### src/rtl/step_control_unit.sv
// ---------------------------------------------------------------------------
// step_control_unit
//   Control unit for a simple 9-bit multicycle processor. It consumes the step
//   count from an external 3-bit step counter, holds the instruction register
//   and decodes the current instruction into datapath enables. It also drives
//   the counter's synchronous Clear, so every instruction ends back at T0.
//
//   Instruction word: III XXX YYY
//     000 mv  Rx,Ry   001 mvi Rx,#D   010 add Rx,Ry   011 sub Rx,Ry
//     1xx undefined, executed as a NOP
//
// Ports
//   Clock   in   system clock, rising edge
//   Resetn  in   asynchronous active-low reset
//   Run     in   start request, sampled only at T0
//   DIN     in   instruction word at T0, immediate data at T1 of mvi
//   Tstep   in   current step from the step counter
//   IR      out  registered instruction
//   IRin    out  IR load strobe
//   Rout    out  one-hot register-to-bus select
//   Rin     out  one-hot register load enable
//   Ain     out  load A
//   Gin     out  load G
//   Gout    out  G drives the bus
//   DINout  out  DIN drives the bus
//   AddSub  out  ALU op, 0 = add, 1 = sub
//   Done    out  last step of the instruction
//   Clear   out  synchronous clear request to the step counter
// ---------------------------------------------------------------------------
module step_control_unit #(
  parameter int DATA_W   = 9,
  parameter int NUM_REGS = 8
) (
  input  logic                Clock,
  input  logic                Resetn,
  input  logic                Run,
  input  logic [DATA_W-1:0]   DIN,
  input  logic [2:0]          Tstep,
  output logic [DATA_W-1:0]   IR,
  output logic                IRin,
  output logic [NUM_REGS-1:0] Rout,
  output logic [NUM_REGS-1:0] Rin,
  output logic                Ain,
  output logic                Gin,
  output logic                Gout,
  output logic                DINout,
  output logic                AddSub,
  output logic                Done,
  output logic                Clear
);

  typedef enum logic [2:0] {
    OP_MV  = 3'b000,
    OP_MVI = 3'b001,
    OP_ADD = 3'b010,
    OP_SUB = 3'b011
  } opcode_t;

  logic [DATA_W-1:0]   r_ir;
  logic [2:0]          w_op;
  logic [2:0]          w_x;
  logic [2:0]          w_y;
  logic [NUM_REGS-1:0] w_x_sel;
  logic [NUM_REGS-1:0] w_y_sel;
  logic                w_is_alu;
  logic                w_ir_load;

  assign w_op     = r_ir[8:6];
  assign w_x      = r_ir[5:3];
  assign w_y      = r_ir[2:0];
  assign w_x_sel  = NUM_REGS'(1) << w_x;
  assign w_y_sel  = NUM_REGS'(1) << w_y;
  assign w_is_alu = (w_op == OP_ADD) || (w_op == OP_SUB);

  // The flop enable is kept free of Resetn: while reset is asserted the flop is
  // held cleared anyway, and the exported IRin is gated separately below.
  assign w_ir_load = (Tstep == 3'd0) && Run;

  always_ff @(posedge Clock or negedge Resetn) begin
    if (!Resetn) begin
      r_ir <= '0;
    end else if (w_ir_load) begin
      r_ir <= DIN;
    end
  end

  assign IR = r_ir;

  always_comb begin
    IRin   = 1'b0;
    Rout   = '0;
    Rin    = '0;
    Ain    = 1'b0;
    Gin    = 1'b0;
    Gout   = 1'b0;
    DINout = 1'b0;
    AddSub = 1'b0;
    Done   = 1'b0;
    Clear  = 1'b0;

    // Reset gates every enable combinationally, so an aborted instruction
    // cannot write the datapath after Resetn falls.
    if (!Resetn) begin
      Clear = 1'b1;
    end else begin
      unique case (Tstep)
        3'd0: begin
          if (Run) IRin  = 1'b1;
          else     Clear = 1'b1;
        end
        3'd1: begin
          case (w_op)
            OP_MV: begin
              Rout  = w_y_sel;
              Rin   = w_x_sel;
              Done  = 1'b1;
              Clear = 1'b1;
            end
            OP_MVI: begin
              DINout = 1'b1;
              Rin    = w_x_sel;
              Done   = 1'b1;
              Clear  = 1'b1;
            end
            OP_ADD, OP_SUB: begin
              Rout = w_x_sel;
              Ain  = 1'b1;
            end
            default: begin
              Done  = 1'b1;
              Clear = 1'b1;
            end
          endcase
        end
        3'd2: begin
          if (w_is_alu) begin
            Rout   = w_y_sel;
            Gin    = 1'b1;
            AddSub = (w_op == OP_SUB);
          end else begin
            Clear = 1'b1;
          end
        end
        3'd3: begin
          if (w_is_alu) begin
            Gout  = 1'b1;
            Rin   = w_x_sel;
            Done  = 1'b1;
            Clear = 1'b1;
          end else begin
            Clear = 1'b1;
          end
        end
        // Steps 4..7 only appear if the counter is corrupted: recover to T0.
        default: begin
          Clear = 1'b1;
        end
      endcase
    end
  end

endmodule
### config.mk
export PLATFORM = asap7
export DESIGN_NAME = step_control_unit
export DESIGN_NICKNAME = d
export VERILOG_FILES = /design/src/rtl/step_control_unit.sv
export SDC_FILE = /design/constraint.sdc
export NUM_CORES = 1
export LEC_CHECK = 0
export ABC_AREA = 1
export BUFFER_PORTS_ARGS = -buffer_cell BUFx2_ASAP7_75t_R
export CAP_MARGIN = 15
export CORE_ASPECT_RATIO = 1.4
export CORE_MARGIN = 0.5
export CORE_UTILIZATION = 51
export CORNER = BC
export DETAILED_ROUTE_END_ITERATION = 10
export GPL_ROUTABILITY_DRIVEN = 1
export GPL_TIMING_DRIVEN = 0
export PLACE_DENSITY = 0.84
export SLEW_MARGIN = 30
export SYNTH_ARGS = -nofsm -noshare
export SYNTH_HDL_FRONTEND = slang
export SYNTH_SLANG_ARGS = --single-unit
export TNS_END_PERCENT = 20
### constraint.sdc
# times in ps, capacitances in fF
create_clock -name Clock -period 190 [get_ports Clock]
set_input_delay 9.5 -clock Clock [delete_from_list [all_inputs] [get_ports Clock]]
set_output_delay 9.5 -clock Clock [all_outputs]
set_load 10 [all_outputs]
# Word level (Yosys, flattened, before mapping)
# Index checks and enable logic that the tools add are counted.
# word_totals
output_inout_bits	33
inputBits	15
register_bits	9
# op_classes
n_reduce_logical	6
eq_ne	6
shift	2
n_mux	32
# op_table
operator	count
8-bit case mux with 2 select lines	3
8-bit two-way mux	5
1-bit two-way mux	22
1-bit by 3-bit << shifter with 8-bit output, first input constant	2
3-bit by 2-bit equality test with 1-bit output, second input constant	4
3-bit by 1-bit equality test with 1-bit output, second input constant	2
3-bit logical NOT	2
2-bit OR reduction	2
1-bit case mux with 3 select lines	1
1-bit case mux with 2 select lines	1
1-bit logical AND	1
1-bit logical OR	1

# Logic depth before layout (Yosys ltp)
# logic_depth
word_depth	5
mapped_depth	7
mapped_depth_nobuf	6

# Worst setup path before layout
# Ideal clock, no wire load.
# synth_path
kind	register to output
startpoint	reg r_ir[7], in the netlist IR[7]
endpoint	out Rout[3]
path_slack_ps	0.7
arrival_ps	179.8
stages_incl_launch_ff	6
cell_sequence	DFFASRHQNx1 > INVx3 > NAND2x2 > NOR2x1 > NAND2x1 > NAND2x1
# synth_via
elab_chain_cells	5
elab_cells_between_ends	9
cone_classes	eq/ne: 2; mux: 4; reduce/logical: 3
# synth_lines
element	line_no	text
start, declared	59	logic [DATA_W-1:0] r_ir;
start signal, assigned	81	r_ir <= '0;
start signal, assigned	83	r_ir <= DIN;
3-bit by 2-bit equality test with 1-bit output	73, 112	
2-bit OR reduction or 1-bit logical OR (tied branches)	112, 73	
8-bit case mux with 2 select lines or 8-bit two-way mux (tied branches)	112, 136	
8-bit case mux with 2 select lines (*)	106	unique case (Tstep)
8-bit two-way mux (*)	103	if (!Resetn) begin
end, declared	41	output logic [NUM_REGS-1:0] Rout,
# Mark *: on every way between the ends. The rest lies on a longest branch, timed or not.

# Final worst setup path
# layout_path
startpoint	reg r_ir[7], in the netlist IR[7]
endpoint	out Rin[4]
# layout_via
elab_chain_cells	5
elab_cells_between_ends	10
cone_classes	eq/ne: 3; mux: 4; reduce/logical: 3
# layout_lines
element	line_no	text
3-bit by 1-bit equality test with 1-bit output, or another cell as far along	112	case (w_op)
2-bit OR reduction (no line) or 1-bit logical OR (tied branches)	-	
8-bit two-way mux (on tied branches)	112, 145	
8-bit case mux with 2 select lines (*)	106	
8-bit two-way mux (*)	103	
end, declared	42	output logic [NUM_REGS-1:0] Rin,
# Marked as above.

==> metrics.yaml <==
die:
  die-area_um2: 46.6
  rows: 25
  core-area_um2: 32.8
  start_util_pct: 52.5
  io_pins: 48
  die_y_um: 7.88
  fp.dieW_um: 5.91
worst_hold_path:
  hold_path_depth: 3
  whs_endpoint: "IR[6]"
  hold_start: "DIN[6]"
  hp-class: "primary input to flip-flop"
synth:
  yosysMostFrequentCell: "NAND2x1"
  syn_area_per_cell_um2: 0.114
  synthTopCellsByArea: "DFFASRHQNx1, NAND2x1, NOR2x1"
  ys_async_sr_fraction_pct: 100
  synth_area_um2: 17.2
  synth.top_cell.area_share_pct: 19.8
  synthFlopType: "DFFASRHQNx1"
  synth_warnings: 1
  netlist_instances: 151
  ys_top_cells_by_count: "NAND2x1, NOR2x1, INVx1"
  yosysSeqAreaShare_pct: 19.8
  synth_cell_types: 25
  synth_top_area_cell: "DFFASRHQNx1"
  synth-seq-cells: 9
power_and_ir_drop:
  p_per_area_mw_per_mm2: 16700
  ir_drop_mv: 5.83
  total_power_w: 0.000441
  p_leak_nw: 17.8
place:
  dp.cells: 256
  port_buffers: 47
  globalplace.congestion: 0.518
  pre_cts_slack_ps: 11.2
  hpwl_um: 303
sta:
  fin_tns_setup_ps: -37.9
  setup_violations: 13
  grt_setup_unrepaired: "yes"
  timing.final.crit_share_pct: 102
  fmax_ghz: 5.15
  setup_slack_ps: -4.11
  slew-limit-headroom_pct: 84.2
  period_needed_ps: 194
  worst_pin_slew_ps: 50.5
  fin_skew_ps: 0
  maxSlewViolCount: 0
  hold_viol: 0
clocking:
  cts_tree: "built"
  cts_made_buffers: 3
  cts_root_buf: "BUFx2"
  cts_sinks: 9
  clockBufferDepth: 2
  cts.clk_slew.worst_paths_ps: 13
  insertion_delay_ps: 28
  htree_levels: 1
global_route:
  grt_overflow: 0
  track_usage_pct: 11.5
  grt_pass1_wl_um: 663
  grt_pass1_vias: 1578
  grt_max_degree: 11
layout:
  final_cells: 283
  fill_cells: 159
  drive_above_1_share_pct: 50.6
  n_antenna_cell: 0
  largest_reg_flops: 9
  synthToLayoutAreaGrowth_pct: 53.4
  final_nets: 249
  fin_util_pct: 80.6
setup_path:
  r2r_end: "IR[6]"
  crit-reg2reg-launch: "IR[6]"
  critPathMaxFanout: 10
  cp_data_required_time_ps: 181
  worst_setup_path_start_kind: "flip-flop"
  cp-end-kind: "primary output"
  rrSetupSlack_ps: 74
  crit_arrival_ps: 185
  critical_path_class: "flip-flop to primary output"
  ff2ff_path_depth: 3
drt:
  drt_iter0_markers: 7
  drc: 0
  drt_first_pass_iters: 2
  vias: 1526
  routed_wl_um: 413
  vias_per_cell: 5.39
  wl_per_cell_um: 1.46
  ant_nets: 0
outcome:
  status: "finished, violations left"
  violations: "negative setup slack"
flow_run:
  max_cap_viol_count: 0
## worst max-delay path, cell delays in order (launching register included)
cell and delay [ps]:
DFFASRHQNx1 52, INVx3 13, NAND2x2 12, OR4x1 28
BUFx6f 19, AOI21x1 12, BUFx6f 17
## cells in the final DEF, fill, tap and decap left out, types with 4 or more instances in the layout
cell type and n:
NOR2x2 5, BUFx2 42, INVx1 13, BUFx6f 26
NAND2x1 29, TIEHIx1 9, AOI21x1 12, BUFx3 15
OA21x2 9, NAND3x1 4, INVx2 7, NOR2x1 20
DFFASRHQNx1 9, OAI21x1 11
## through the flow
step           hold WS (ps)  cell area [um^2]
2_1_floorplan         -7.40              17.6
3_3_place_gp           14.1              22.5
3_5_place_dp           14.0              22.5
4_1_cts                6.17              25.9
5_1_grt                4.38              26.4
6_report               6.15              26.4
## layout make-up
type | instances | area [um^2] | area share, %
inverter | 23 | 1.22 | 4.63
clock buffer | 4 | 0.292 | 1.10
multi-input combinational | 108 | 11.7 | 44.1
tap | 50 | 1.46 | 5.52
tie | 9 | 0.394 | 1.49
sequential | 9 | 3.41 | 12.9
timing repair buffer | 70 | 6.90 | 26.1
buffer | 10 | 1.09 | 4.14
## kinds of logic after synthesis
| logic type | after synthesis | share of synthesized area [%] |
|---|---|---|
| flops | 9 | 19.8 |
| other cells | 1 | 0.254 |
| compound gates | 35 | 22.6 |
| buf+inv | 33 | 13.4 |
| simple gates | 73 | 44.0 |
## worst max path at each step
stage | start | endpoint | slack [ps]
final | IR[7] | Rin[4] | -4
after global routing | IR[7] | Rin[0] | -10
after CTS | IR[7] | Rin[4] | -3
after detailed placement | IR[8] | Rout[4] | 11
after global placement | IR[8] | Rout[4] | 11
after floorplan | IR[7] | Rout[3] | 0.7
## layer usage
metal / GRT usage (%) / vias to the layer above / share of wire, % / wire length [um]
M6: 0 / 0 / 0 / 0
M1: - / 620 / - / -
M7: 0 / - / 0 / 0
M4: 2.77 / 24 / 6.5 / 27
M5: 3.41 / 0 / 3.9 / 16
M3: 29.3 / 81 / 61 / 253
M2: 18.7 / 801 / 28 / 116
## power by group
part	internal (W)	switching (W)	total, W
clock network	0.0000278	0.0000246	0.0000525
registers	0.0000843	0.00000886	0.0000932
logic	0.000107	0.000188	0.000296
## timing repair
action / 4_1_cts / 5_1_grt
hold endpoints to repair: 18 / 0
setup buffers: 9 / 1
cloned: 2 / 0
resized for setup: 51 / 16
pin swaps: 6 / 1
setup endpoints to repair: 19 / 20
hold buffers: 11 / 0
No activity file was read; power rests on OpenSTA's default activity.
